File: src/rtl/iter_muldiv_alu.sv
// Iterative RV32M-class multiply/divide unit: shift-add multiplier and restoring divider, one bit per clock.
// Optional macro MULDIV_EARLY_EXIT_EN ends a multiply as soon as the remaining multiplier bits are zero.
module iter_muldiv_alu #(
    parameter int WIDTH = 32,
    parameter int CNT_W = $clog2(WIDTH) + 1
) (
    input  logic             clk,
    input  logic             rstn,
    input  logic             inValid,
    output logic             inReady,
    input  logic [7:0]       mulDivControl,
    input  logic [WIDTH-1:0] mulDivData1,
    input  logic [WIDTH-1:0] mulDivData2,
    output logic             outValid,
    input  logic             outReady,
    output logic [WIDTH-1:0] mulDivResult,
    output logic             busy,
    input  logic             flush
);

    typedef enum logic [1:0] {IDLE, CALC, FIX, DONE} state_t;

    localparam logic [WIDTH-1:0] MIN_NEG = {1'b1, {(WIDTH-1){1'b0}}};

    state_t               state;
    logic [CNT_W-1:0]     cnt;
    logic [7:0]           opReg;
    logic                 negRes;
    logic [2*WIDTH-1:0]   acc;
    logic [2*WIDTH-1:0]   opA;
    logic [WIDTH-1:0]     opB;

    function automatic logic [WIDTH-1:0] magnitude(input logic signed [WIDTH-1:0] v, input logic isSigned);
        return (isSigned && v < 0) ? WIDTH'(-v) : WIDTH'(v);
    endfunction

    function automatic logic [2*WIDTH-1:0] negWide(input logic [2*WIDTH-1:0] v, input logic neg);
        return neg ? (~v + 1'b1) : v;
    endfunction

    function automatic logic [WIDTH-1:0] negNarrow(input logic [WIDTH-1:0] v, input logic neg);
        return neg ? (~v + 1'b1) : v;
    endfunction

    logic             isMulIn, signA, signB, negIn, special;
    logic [WIDTH-1:0] magA, magB, specialRes;
    logic             isMulReg;
    logic [2*WIDTH-1:0] mulSum, prodFix;
    logic [WIDTH:0]     remShift, remTrial;

    assign inReady  = (state == IDLE);
    assign busy     = (state != IDLE);
    assign isMulReg = |opReg[3:0];

    // Request decode: operand signedness, magnitudes and the single-edge special cases
    always_comb begin
        isMulIn    = |mulDivControl[3:0];
        signA      = mulDivControl[1] | mulDivControl[2] | mulDivControl[4] | mulDivControl[6];
        signB      = mulDivControl[1] | mulDivControl[4] | mulDivControl[6];
        magA       = magnitude($signed(mulDivData1), signA);
        magB       = magnitude($signed(mulDivData2), signB);
        negIn      = 1'b0;
        if (mulDivControl[1] | mulDivControl[4])
            negIn = (signA & mulDivData1[WIDTH-1]) ^ (signB & mulDivData2[WIDTH-1]);
        else if (mulDivControl[2] | mulDivControl[6])
            negIn = mulDivData1[WIDTH-1];
        special    = 1'b0;
        specialRes = '0;
        if (!$onehot(mulDivControl)) begin
            special = 1'b1;
        end else if ((|mulDivControl[7:4]) && mulDivData2 == '0) begin
            special    = 1'b1;
            specialRes = (mulDivControl[4] | mulDivControl[5]) ? '1 : mulDivData1;
        end else if ((mulDivControl[4] | mulDivControl[6]) && mulDivData1 == MIN_NEG && (&mulDivData2)) begin
            special    = 1'b1;
            specialRes = mulDivControl[4] ? MIN_NEG : '0;
        end
    end

    // One iteration: multiply accumulates the shifted multiplicand, divide does a trial subtract
    assign mulSum   = acc + (opB[0] ? opA : {(2*WIDTH){1'b0}});
    assign remShift = {acc[WIDTH-1:0], opB[WIDTH-1]};
    assign remTrial = remShift - {1'b0, opA[WIDTH-1:0]};
    assign prodFix  = negWide(acc, negRes);

    always_ff @(posedge clk) begin
        if (!rstn) begin
            state        <= IDLE;
            cnt          <= '0;
            opReg        <= '0;
            negRes       <= 1'b0;
            acc          <= '0;
            opA          <= '0;
            opB          <= '0;
            outValid     <= 1'b0;
            mulDivResult <= '0;
        end else if (flush) begin
            if (state != IDLE) begin
                state    <= IDLE;
                outValid <= 1'b0;
            end
        end else begin
            case (state)
                IDLE: begin
                    if (inValid) begin
                        opReg  <= mulDivControl;
                        negRes <= negIn;
                        cnt    <= CNT_W'(WIDTH);
                        acc    <= '0;
                        opA    <= {{WIDTH{1'b0}}, (isMulIn ? magA : magB)};
                        opB    <= isMulIn ? magB : magA;
                        if (special) begin
                            mulDivResult <= specialRes;
                            outValid     <= 1'b1;
                            state        <= DONE;
                        end else begin
`ifdef MULDIV_EARLY_EXIT_EN
                            state <= (isMulIn && magB == '0) ? FIX : CALC;
`else
                            state <= CALC;
`endif
                        end
                    end
                end
                CALC: begin
                    cnt <= cnt - 1'b1;
                    if (isMulReg) begin
                        acc <= mulSum;
                        opA <= opA << 1;
                        opB <= opB >> 1;
                    end else if (remTrial[WIDTH]) begin
                        acc <= {{(WIDTH-1){1'b0}}, remShift};
                        opB <= {opB[WIDTH-2:0], 1'b0};
                    end else begin
                        acc <= {{(WIDTH-1){1'b0}}, remTrial};
                        opB <= {opB[WIDTH-2:0], 1'b1};
                    end
`ifdef MULDIV_EARLY_EXIT_EN
                    if (cnt == CNT_W'(1) || (isMulReg && opB[WIDTH-1:1] == '0))
                        state <= FIX;
`else
                    if (cnt == CNT_W'(1))
                        state <= FIX;
`endif
                end
                FIX: begin
                    // After the loop, opB holds the quotient and acc the product or remainder
                    if (opReg[0])
                        mulDivResult <= prodFix[WIDTH-1:0];
                    else if (isMulReg)
                        mulDivResult <= prodFix[2*WIDTH-1:WIDTH];
                    else if (|opReg[5:4])
                        mulDivResult <= negNarrow(opB, negRes);
                    else if (|opReg[7:6])
                        mulDivResult <= negNarrow(acc[WIDTH-1:0], negRes);
                    else
                        mulDivResult <= '0;
                    outValid <= 1'b1;
                    state    <= DONE;
                end
                DONE: begin
                    if (outReady) begin
                        outValid <= 1'b0;
                        state    <= IDLE;
                    end
                end
                default: state <= IDLE;
            endcase
        end
    end

endmodule

File: config.mk
export PLATFORM = asap7
export DESIGN_NAME = iter_muldiv_alu
export DESIGN_NICKNAME = d
export VERILOG_FILES = /design/src/rtl/iter_muldiv_alu.sv
export SDC_FILE = /design/constraint.sdc
export NUM_CORES = 1
export LEC_CHECK = 0
export BUFFER_PORTS_ARGS = -buffer_cell BUFx2_ASAP7_75t_R
export CAP_MARGIN = 0
export CELL_PAD_IN_SITES_DETAIL_PLACEMENT = 0
export CELL_PAD_IN_SITES_GLOBAL_PLACEMENT = 2
export CORE_ASPECT_RATIO = 1.2
export CORE_MARGIN = 2
export CORE_UTILIZATION = 41
export CORNER = TC
export DETAILED_ROUTE_END_ITERATION = 8
export PLACE_DENSITY_LB_ADDON = 0.1
export SLEW_MARGIN = 20
export SYNTH_ARGS = -nofsm -noshare
export SYNTH_HDL_FRONTEND = slang
export SYNTH_SLANG_ARGS = --single-unit
File: constraint.sdc
# times in ps, capacitances in fF
create_clock -name clk -period 910 [get_ports clk]
set_input_delay 182 -clock clk [delete_from_list [all_inputs] [get_ports clk]]
set_output_delay 182 -clock clk [all_outputs]
set_load 2 [all_outputs]
Yosys cells after proc, flatten, opt, wreduce, memory -nomap -nowiden
Cells that the tools add are included.
{"block": "totals", "wordCells": 129, "register_bits": 210, "input_bits": 77, "out_inout_bits": 35}
{"block": "op_classes", "n_reduce_logical": 23, "n_addsub": 15, "muxes": 51, "magnitude_cmp": 2, "n_eq_ne": 14, "bitwise": 15}
{"cell": "$mux 32", "n": 19}
{"cell": "$mux 64", "n": 6}
{"cell": "$pmux 64 s2", "n": 2}
{"cell": "$pmux 32 s2", "n": 2}
{"cell": "$add 32x1->32 const B", "n": 2}
{"cell": "$add 64x1->64 const B", "n": 1}
{"cell": "$add 64x64->64", "n": 1}
{"cell": "$lt 32x1->1 const B", "n": 2}
{"cell": "$neg 32->32", "n": 2}
{"cell": "$not 32->32", "n": 2}
{"cell": "$not 64->64", "n": 1}
{"cell": "$mux 33", "n": 1}
{"cell": "$sub 33x32->33", "n": 1}
{"cell": "$eq 32x32->1 const B", "n": 1}
{"cell": "$logic_not 32->1", "n": 1}
{"cell": "$reduce_and 32->1", "n": 1}
{"cell": "$mux 2", "n": 6}
{"cell": "$pmux 6 s2", "n": 1}
{"cell": "$reduce_and 4->1", "n": 3}
{"cell": "$reduce_or 4->1", "n": 3}
{"cell": "$mux 1", "n": 11}
{"cell": "$add 1x1->2", "n": 4}
{"cell": "$or 1x1->1", "n": 8}
{"cell": "$pmux 2 s4", "n": 1}
{"cell": "other kinds (24)", "n": 38}

Depth between registers and ports, before layout
Gate-level depths: netlist (run 1).
{"block": "logic_depth", "word_depth": 10, "mapped_depth": 20, "mapped_depth_nobuf": 13}

Worst setup path before layout (run 1)
No wires, ideal clock.
{"block": "synth_timing", "path_kind": "flip-flop to flip-flop", "startpoint": "register opB[0]", "endpoint": "register acc[48]", "required_time_ps": 903.7, "setup_slack_ps": 187.3, "path_stages_with_launch": 21, "t_arrival_ps": 716.3, "path_buffers": 7, "synth_period_minus_slack_ps": 722.7, "path_cell_list": "DFFHQNx1 BUFx2 BUFx2 BUFx2 BUFx2 BUFx2 BUFx2 BUFx2 OR2x2 FAx1 INVx1 AO21x1 AO221x1 AO31x2 AOI211x1 OR4x1 AO21x1 AO221x1 AO21x1 OA211x2 OR3x1"}
{"block": "synth_via", "elab_chain_len": 4}
{"element": "start: declaration", "line": "31", "source": "logic [WIDTH-1:0] opB;"}
{"element": "start signal: assignment", "line": "111", "source": "opB <= isMulIn ? magB : magA;"}
{"element": "start signal: assignment", "line": "130", "source": "opB <= opB >> 1;"}
{"element": "start signal: assignment", "line": "133", "source": "opB <= {opB[WIDTH-2:0], 1'b0};"}
{"element": "$mux 64", "line": "81", "source": "assign mulSum = acc + (opB[0] ? opA : {(2*WIDTH){1'b0}});"}
{"element": "$add 64x64->64", "line": "81"}
{"element": "$mux 64", "line": "127", "source": "if (isMulReg) begin"}
{"element": "$pmux 64 s2", "line": "103", "source": "case (state)"}
{"element": "end signal: assignment", "line": "128", "source": "acc <= mulSum;"}
{"element": "end signal: assignment", "line": "132", "source": "acc <= {{(WIDTH-1){1'b0}}, remShift};"}
{"element": "end signal: assignment", "line": "135", "source": "acc <= {{(WIDTH-1){1'b0}}, remTrial};"}
{"element": "end: declaration", "line": "29", "source": "logic [2*WIDTH-1:0] acc;"}
Every way passes these cells.
A chain may end at the register's enable or synchronous reset.

Final worst setup path (run 1)
{"block": "layout_timing", "startpoint": "input port mulDivData1[1]", "endpoint": "register mulDivResult[18]"}
{"block": "layout_via", "elab_chain_len": 9}
{"element": "start: declaration", "line": "12", "source": "input logic [WIDTH-1:0] mulDivData1,"}
{"element": "$eq 32x32->1 (*)", "line": "74", "source": "end else if ((mulDivControl[4] | mulDivControl[6]) && mulDivData1 == MIN_NEG && (&mulDivData2)) begin"}
{"element": "$logic_and 1x1->1 (*) (2 in series)", "line": "74"}
{"element": "$mux 32", "line": "74"}
{"element": "$mux 32", "line": "71", "source": "end else if ((|mulDivControl[7:4]) && mulDivData2 == '0) begin"}
{"element": "$mux 32", "line": "69", "source": "if (!$onehot(mulDivControl)) begin"}
{"element": "$mux 32", "line": "112", "source": "if (special) begin"}
{"element": "$mux 32", "line": "105", "source": "if (inValid) begin"}
{"element": "$pmux 32 s2", "line": "103"}
{"element": "end signal: assignment", "line": "113", "source": "mulDivResult <= specialRes;"}
{"element": "end signal: assignment", "line": "149", "source": "mulDivResult <= prodFix[WIDTH-1:0];"}
{"element": "end signal: assignment", "line": "151", "source": "mulDivResult <= prodFix[2*WIDTH-1:WIDTH];"}
{"element": "end: declaration", "line": "16", "source": "output logic [WIDTH-1:0] mulDivResult,"}
Mark *: on every way between the ends. The rest lies on a longest branch, timed or not. The select of a mux whose other input is x is not followed.

==> flow_summary_export.csv, run 1 <==
group,metric,value,unit
logic_synthesis,synth-xor-area-share,0.137,
final_layout,fin_area,403,µm²
logic_synthesis,synth_comb_area_leader,"compound AO/OA/AOI/OAI gates",
sta,period_share,0.724,
final_layout,instances_no_fill,3679,
final_layout,drive_gt1_frac,0.424,
status,status,"complete, no violations",
power,pwr-share-seq,0.324,
grt,overflow,0,
logic_synthesis,netlist_area,396,µm²
sta,whs,67.1,ps
die,boundaryPins,112,
placement,placed_area,394,µm²
worst_setup_path,path_class,"in2reg",
job,cap_violations,0,
placement,port-buffer-count,111,
sta,fmax,1520,MHz
power,p_leak,404,nW
sta,finalMaxSlewViolations,0,
drt,avgViaCountPerCell,9.28,
final_layout,mostFrequentLayoutCell,"AO21x1",
logic_synthesis,synth_compound_area_frac,0.326,
sta,slew_headroom,0.265,
logic_synthesis,synth-seq-cells,210,
clock_tree,numCtsBuffers,17,
clock_tree,cts_tree,"done",
grt,grt_pass1_wl,18800,µm
sta,setup_violations,0,
die,rows,125,
logic_synthesis,synthAdderAreaFrac,0.0159,
drt,firstDrtPassIters,5,
die,start_util,0.415,
power,combPwrFrac,0.393,
worst_setup_path,cp-end-kind,"flop",
final_layout,area_growth_syn_to_layout,1.69,%
clock_tree,clk_path_buf_depth,3,
power,netSwitchingPower,0.366,mW
sta,tightest_slew,235,ps
logic_synthesis,synthDistinctLibCells,42,
final_layout,num_antenna_cells,0,
sta,rsz0062_at_grt,"false",
final_layout,final_cell_mix,"AO21x1 (293), XNOR2x2 (290), AND2x2 (286), OA211x2 (227), OA21x2 (222)",
drt,routedWlPerCell,3.69,µm
die,die_w,32.4,µm
clock_tree,cts_setup_buffers,0,
die,die_h,38.0,µm
worst_setup_path,start_kind,"input pin",
worst_setup_path,critPathMaxFanout,36,
final_layout,fin_nets,3434,
placement,dp.cells,3644,
worst_setup_path,critPathArrivalTime,743,ps
placement,gp_congestion,0.610,
sta,finalClockSkew,9.97,ps
power,peakVddDrop,1.36,mV
die,coreArea,955,µm²
power,internal_power,0.644,mW
clock_tree,cts-root-buf,"BUFx8",
logic_synthesis,yosysSeqAreaShare,0.155,
grt,grt_usage,0.125,
worst_setup_path,required,995,ps
logic_synthesis,ys_warn_count,1,
logic_synthesis,syn_area_per_cell,0.113,µm²
clock_tree,clkSinkCount,210,
logic_synthesis,syn_inst,3499,
grt,grt_pass1_vias,28900,
logic_synthesis,syn_nets,3578,
power,clkPwrFrac,0.283,
power,p_per_area,2510,nW/µm²
sta,fin_crit,659,ps
clock_tree,insertion_delay,94,ps
logic_synthesis,synth-simple-area-share,0.287,
die,die_area,1230,µm²
placement,post-dp-hpwl,10200,µm
grt,grt_max_degree,149,
drt,num_vias,34100,
sta,fin_tns_setup,0,ps
drt,drt_iter0_markers,753,
power,switching_share,0.362,
sta,hold_viol,0,
hold_path,hp-class,"reg2reg",
drt,wl,13600,µm
clock_tree,clk_pin_slew,14,ps
clock_tree,cts.repair.resized,0,
drt,drc,0,
clock_tree,ctsHoldBuffers,0,
drt,drtAntennaViolNets,0,
clock_tree,htree_levels,1,
[sequential cells by signal, summed over array words and instances (netlist names)]
| register | flops |
|---|---|
| outValid | 1 |
| opA | 64 |
| opReg | 8 |
| opB | 32 |
| mulDivResult | 32 |
| state | 2 |
| acc | 64 |
| negRes | 1 |
| cnt | 6 |
[final timing paths]
kind,depth (start not counted),startpoint,slack [ps],to
worst min-delay path,2,outValid,67,outValid
worst min register to register,2,outValid,67,outValid
worst max register to register,11,acc[28],269,acc[6]
worst max-delay path,12,mulDivData1[1],251,mulDivResult[18]
[worst max-delay path, cell delays in order]
cell and delay [ps]:
BUFx2 24, OR5x1 63, OR5x1 69, OR3x1 49
OR4x1 61, OR4x1 47, NAND2x1 20, AO21x1 22
BUFx3 41, NAND2x2 61, OR3x1 47, OA211x2 36
[cell type report]
type	count	area (µm²)
Timing Repair Buffer	142	12.3
Sequential cell	210	61.3
Tap cell	313	9.13
Clock inverter	5	0.714
Multi-Input combinational cell	2774	303
Clock buffer	25	6.77
Fill cell	5010	552
Inverter	210	9.19
[cells by family (layout without fill, tap and decap cells)]
logic type	count (synthesis)	after routing
and+or+nand+nor	1251	1251
adders and majority gates	47	47
xor gates and xnor gates	338	338
DFF	210	210
buffers and inverters	515	382
AOI/OAI and AO/OA	1138	1138
[metrics by stage]
stage | util | worst slack (ps) | power (mW)
detailed placement | 0.412 | 177 | 0.725
floorplan | - | 187 | 0.658
global placement | 0.412 | 184 | 0.724
CTS | 0.420 | 271 | 1.00
finish | 0.422 | 251 | 1.01
global route | 0.422 | 254 | 1.03
[per-layer routing]
metal	up-vias	routed length (µm)	global-route usage
M1	12200	-	-
M6	0	0	0
M3	2162	7040	0.279
M7	-	0	0
M5	0	441	0.0257
M4	250	1070	0.0205
M2	19500	5020	0.276
[power by group through the flow]
stage | Clock [mW] | Sequential [mW] | Combinational [mW]
after global placement | 0 | 0.335 | 0.389
after detailed placement | 0 | 0.336 | 0.389
final | 0.286 | 0.327 | 0.397
after global routing | 0.295 | 0.328 | 0.410
after CTS | 0.287 | 0.327 | 0.391
after floorplan | 0 | 0.314 | 0.345
[synth_stat cells (all sizes together)]
master	instances	share of area
AOI221	1	0.00052
OAI22	38	0.014
OA33	1	0.00037
AO221	48	0.018
OA22	11	0.0041
AO211	7	0.0041
OR3	184	0.041
AO22	43	0.014
DFFHQN	210	0.15
FA	2	0.0010
OA31	10	0.0055
AOI22	6	0.0022
OR2	87	0.019
OAI21	72	0.021
XNOR2	290	0.12
AO31	10	0.0059
AOI211	21	0.0093
OA21	222	0.057
NOR3	6	0.0024
NAND3	10	0.0041
XOR2	48	0.019
AO33	3	0.0011
AOI21	57	0.017
OA211	227	0.067
OR5	11	0.0032
AND2	286	0.063
AND4	81	0.021
AO32	63	0.019
AO222	3	0.0013
INV	210	0.023
OA222	1	0.00044
AO21	294	0.065
BUF	305	0.056
NAND2	210	0.047
MAJ	45	0.015
AND3	149	0.033
AND5	27	0.0080
NOR2	165	0.036
OR4	35	0.0090
Power figures use the tool's default switching activity.
==> run 2: changes to the inputs <==
- ABC_AREA: default -> 1
- clock period: 910 -> 611 ps (I/O delays scaled with it)
==> run 2 against run 1 <==
Register-to-register slack got worse by 200 ps. Clock skew grew 0.86 ps. First-iteration DRC count down 10%. Hold slack lost 14 ps. Sequential cell count did not move. Routed wire length grew 9.4%. Setup slack got worse by 180 ps. Critical path type is now reg2reg. Highest routed layer is now M7.
==> flow_summary_export.csv, run 2 <==
group,metric,value,unit
drt,wl_m3,8020,µm
power,total_power,1.47,mW
power,switching_share,0.406,
worst_setup_path,path_class,"reg2reg",
logic_synthesis,ys_async_sr_fraction,0,
final_layout,fillers,6181,
final_layout,multi_input_area,323,µm²
power,combPwrFrac,0.427,
power,pwr-share-seq,0.323,
placement,port-buffer-count,111,
worst_setup_path,r2r-start,"opB[0]",
status,status,"complete, no violations",
logic_synthesis,ys_warn_count,1,
sta,fin_crit,537,ps
sta,finalClockSkew,10.8,ps
clock_tree,cts_setup_buffers,0,
clock_tree,clkSinkCount,210,
worst_setup_path,reg2reg_slack,74,ps
placement,gp_congestion,0.650,
die,coreArea,1030,µm²
clock_tree,ctsHoldBuffers,0,
drt,firstDrtPassIters,4,
job,cap_violations,0,
worst_setup_path,r2r-end,"acc[37]",
final_layout,post-route-util,0.425,
sta,whs,53.6,ps
final_layout,mostFrequentLayoutCell,"INVx1",
drt,wirelength_m2,5490,µm
grt,grt_pass1_vias,30500,
worst_setup_path,required,689,ps
worst_setup_path,critPathArrivalTime,615,ps
die,rows,130,
final_layout,num_antenna_cells,0,
drt,num_vias,34600,
final_layout,reg_top3,"acc (64), opA (64)",
die,start_util,0.414,
logic_synthesis,synthDistinctLibCells,51,
worst_setup_path,cp-end-kind,"flop",
drt,wl,14900,µm
sta,fmax,1860,MHz
clock_tree,cts-root-buf,"BUFx8",
logic_synthesis,yosysTopAreaCellShare,0.143,
worst_setup_path,crit_start,"opB[0]",
final_layout,instances_no_fill,4295,
die,die_w,33.5,µm
logic_synthesis,netlist_area,427,µm²
hold_path,hp-class,"in2reg",
logic_synthesis,syn_area_per_cell,0.107,µm²
drt,drtAntennaViolNets,0,
sta,period_share,0.880,
sta,rsz0062_at_grt,"false",
clock_tree,cts.repair.resized,0,
logic_synthesis,syn_inst,3989,
clock_tree,clk_path_buf_depth,3,
logic_synthesis,post-synth-top-count-cell,"INVx1",
power,p_per_area,3350,nW/µm²
final_layout,fin_area,438,µm²
sta,hold_viol,0,
drt,drt_iter0_markers,675,
clock_tree,insertion_delay,92,ps
placement,post-dp-hpwl,12500,µm
die,boundaryPins,112,
final_layout,regArea,61.3,µm²
logic_synthesis,synth-seq-cells,210,
logic_synthesis,syn_nets,4068,
sta,slew_headroom,0.194,
drt,routedWlPerCell,3.46,µm
placement,dp_slack,91.1,ps
drt,avgViaCountPerCell,8.05,
grt,overflow,0,
power,netSwitchingPower,0.597,mW
final_layout,area_growth_syn_to_layout,2.59,%
placement,placed_area,432,µm²
worst_setup_path,cp-endpoint,"acc[37]",
worst_setup_path,reg2reg_depth,15,
final_layout,fin_nets,4041,
grt,grt_usage,0.131,
drt,wl_m4,953,µm
logic_synthesis,synth_ff_type,"DFFHQNx1",
final_layout,drive_gt1_frac,0.234,
sta,setup_violations,0,
grt,grt_max_degree,66,
worst_setup_path,critPathMaxFanout,54,
power,clkPwrFrac,0.250,
power,peakVddDrop,1.81,mV
power,p_leak,418,nW
final_layout,final_cell_mix,"INVx1 (521), AOI21x1 (473), NAND2x1 (448), OAI21x1 (391), NOR2x1 (355)",
grt,grt_pass1_wl,20700,µm
logic_synthesis,yosysSeqAreaShare,0.143,
die,die_area,1320,µm²
power,internal_power,0.872,mW
clock_tree,numCtsBuffers,15,
sta,setup_ws,73.6,ps
placement,dp.cells,4271,
clock_tree,cts_tree,"done",
sta,fin_tns_setup,0,ps
logic_synthesis,synth_common_cells,"INVx1 (528), AOI21x1 (473), NAND2x1 (448)",
clock_tree,clk_pin_slew,16,ps
clock_tree,htree_levels,1,
sta,tightest_slew,258,ps
drt,drc,0,
logic_synthesis,synth_area_leader_cell,"DFFHQNx1",
die,die_h,39.4,µm
sta,finalMaxSlewViolations,0,
logic_synthesis,synth.area.top_cells,"DFFHQNx1 (14%), AOI21x1 (13%), OAI21x1 (11%)",
worst_setup_path,start_kind,"flop",
## run 2: cell count changes in the layout (fill, tap and decap cells not counted), moves of 80 or more
cell	delta
AOI21x1	+416
OAI21x1	+319
INVx1	+311
XNOR2x2	-258
NAND2x1	+239
OA211x2	-221
NOR2x1	+190
AND2x2	-102
OR3x1	-93
AND3x1	-86
XOR2x2	+80
## run 2: layout make-up
type	instances	area share
Sequential cell	210	0.140
Clock inverter	2	0.000566
Timing Repair Buffer	168	0.0317
Clock buffer	22	0.0131
Inverter	553	0.0566
Multi-Input combinational cell	3014	0.737
Tap cell	326	0.0217
## run 2: worst min-delay path by stage
stage                           startpoint               end  cells past startpoint
after floorplan                   opReg[1]          opReg[1]                      2
after global placement            opReg[1]          opReg[1]                      2
after detailed placement          opReg[1]          opReg[1]                      2
after CTS                             rstn  mulDivResult[31]                      3
after global routing      mulDivControl[3]          opReg[3]                      2
final                                 rstn  mulDivResult[31]                      3
## run 2: power by group through the flow
stage	Clock [mW]	Combinational, mW	Sequential (mW)
final	0.367	0.628	0.475
after detailed placement	0	0.625	0.488
after global placement	0	0.625	0.488
after CTS	0.369	0.626	0.475
after floorplan	0	0.536	0.472
after global routing	0.381	0.652	0.475
## run 2: worst max-delay path, stage by stage (launching register included)
cell	delay, ps
DFFHQNx2	83
INVx5	33
BUFx3	60
AO21x1	32
NAND2x2	30
NOR2x2	23
AND2x2	29
NAND2x1	24
NOR2x1	21
OAI21x1	15
NAND2x2	22
NAND2x1	20
AND3x1	29
NOR2x1	12
NAND2x1	27
AOI21x1	12
## run 2: layer usage
layer / share of wire / global-route usage / vias up
M7: 0.00034 / 0.000458 / -
M6: 0.000067 / 0 / 2
M5: 0.026 / 0.0223 / 4
M4: 0.064 / 0.0247 / 153
M3: 0.54 / 0.298 / 1435
M2: 0.37 / 0.278 / 19800
M1: - / - / 13100
## run 2: cells by family (layout without fill, tap and decap cells)
kind of cell,count (synthesis),after routing,synth area share
compound gates,1433,1433,0.374
flops,210,210,0.143
simple gates,1412,1412,0.318
fa+ha+maj,3,3,0.00126
buf+inv,765,745,0.101
xor+xnor,166,166,0.0625
==> run 3: changes to the inputs <==
- ABC_AREA: 1 -> default
- CORE_UTILIZATION: 41 -> 40
- SKIP_CTS_REPAIR_TIMING: default -> 1
==> run 3 against run 2 <==
Clock skew down 2.2 ps. Non-clock buffer count is 58 higher. Critical path type unchanged. Combinational power down 3%. Setup slack lost 27 ps. Routed wire length decreased by 6.9%. Via count shrank 0.93%. Sequential cell count is the same. Fmax is 4.8% lower. Die area decreased by 4.4%. First-iteration DRC count grew 30%.
==> flow_summary_export.csv, run 3 (synthesis results as in run 1) <==
group,metric,value,unit
clock_tree,cts_tree,"done",
power,p_per_area,3760,nW/µm²
clock_tree,clk_path_buf_depth,3,
die,boundaryPins,112,
final_layout,num_antenna_cells,0,
worst_setup_path,path_class,"reg2reg",
die,rows,127,
drt,routedWlPerCell,3.67,µm
sta,fin_crit,565,ps
drt,drtAntennaViolNets,0,
final_layout,fillers,5161,
final_layout,area_growth_syn_to_layout,3.51,%
grt,grt_pass1_wl,19300,µm
placement,port-buffer-count,111,
clock_tree,htree_levels,1,
sta,tightest_slew,238,ps
worst_setup_path,slowest_stage,"DFFHQNx3",
worst_setup_path,critical-path-top-delay-family,"compound AO/OA/AOI/OAI gates",
worst_setup_path,critPathArrivalTime,638,ps
grt,grt_usage,0.124,
worst_setup_path,critPathMaxFanout,52,
final_layout,final_cell_mix,"AO21x1 (293), XNOR2x2 (290), AND2x2 (286), OA211x2 (227), OA21x2 (222)",
worst_setup_path,crit_buf_inv,1,
grt,grt_pass1_vias,29300,
drt,wirelength_m2,5220,µm
worst_setup_path,required,684,ps
grt,overflow,0,
final_layout,regArea,61.3,µm²
drt,drc,0,
drt,wl,13800,µm
sta,fmax,1770,MHz
grt,grt_max_degree,118,
die,coreArea,981,µm²
drt,top_layer,"M7",
final_layout,instances_no_fill,3766,
final_layout,mostFrequentLayoutCell,"AO21x1",
drt,drt_iter0_markers,876,
die,die_w,32.7,µm
clock_tree,clkSinkCount,210,
sta,finalClockSkew,8.64,ps
final_layout,reg_top3,"acc (64), opA (64)",
die,die_h,38.5,µm
placement,dp.cells,3738,
die,start_util,0.403,
clock_tree,cts-root-buf,"BUFx8",
worst_setup_path,start_kind,"flop",
sta,setup_violations,0,
placement,post-dp-hpwl,10700,µm
sta,slew_headroom,0.255,
clock_tree,numCtsBuffers,16,
clock_tree,clk_pin_slew,16,ps
job,cap_violations,0,
sta,hold_viol,0,
worst_setup_path,cp-end-kind,"flop",
clock_tree,insertion_delay,90,ps
power,p_leak,419,nW
final_layout,fin_nets,3517,
drt,wl_m4,1020,µm
sta,period_share,0.924,
placement,gp_congestion,0.610,
die,die_area,1260,µm²
worst_setup_path,path_cells,"BUFx6f > NOR2x1 > XNOR2x2 > AO32x1 > OR2x2 > AO211x2 > AO221x1 > NAND2x1 > OA31x2 > OA21x2 > AND4x1 > OR3x1",
final_layout,multi_input_area,303,µm²
status,status,"complete, no violations",
drt,avgViaCountPerCell,9.09,
drt,wl_m3,7200,µm
drt,num_vias,34200,
sta,rsz0062_at_grt,"false",
power,peakVddDrop,2.09,mV
hold_path,hp-class,"in2reg",
final_layout,drive_gt1_frac,0.438,
sta,finalMaxSlewViolations,0,
sta,fin_tns_setup,0,ps
drt,firstDrtPassIters,4,
worst_setup_path,critPathMaxStageDelay,91,ps
-- run 3: per-stage QoR --
| stage | setup slack [ps] | util | total power [mW] | area (µm²) | hold slack, ps |
|---|---|---|---|---|---|
| global route | 34.3 | 0.418 | 1.58 | 410 | 65.4 |
| detailed placement | 7.64 | 0.409 | 1.09 | 402 | 71.8 |
| floorplan | 0.327 | - | 0.983 | 397 | 64.3 |
| CTS | 56.0 | 0.418 | 1.54 | 410 | 62.4 |
| finish | 46.2 | 0.418 | 1.54 | 410 | 70.6 |
| global placement | 12.5 | 0.409 | 1.09 | 402 | 72.8 |
-- run 3: final cells by class --
type                    instances  share of cell area
multi-input cells            2774               0.740
inverters                     210              0.0224
repair buffers                226              0.0458
flip-flops and latches        210               0.150
well taps                     318              0.0226
clock buffers                  26              0.0188
clock inverters                 2             0.00103
-- run 3: where the power goes --
part           switching (mW)  internal (mW)  leakage (nW)  total [mW]
sequential             0.0373          0.438          46.8       0.476
combinational           0.324          0.286           360       0.611
clock                   0.184          0.271          12.4       0.456
-- run 3: worst paths after layout --
path	startpoint	to	slack, ps	cells past startpoint
max reg2reg	opB[0]	acc[57]	46	12
max	opB[0]	acc[57]	46	12
min	mulDivControl[7]	opReg[7]	71	2
min reg2reg	opA[63]	opA[63]	73	2
-- run 3: layer usage --
metal | up-vias | track usage
M3 | 1948 | 0.278
M6 | 2 | 0.000437
M7 | - | 0.000878
M4 | 209 | 0.0219
M2 | 19700 | 0.274
M1 | 12400 | -
M5 | 2 | 0.0214
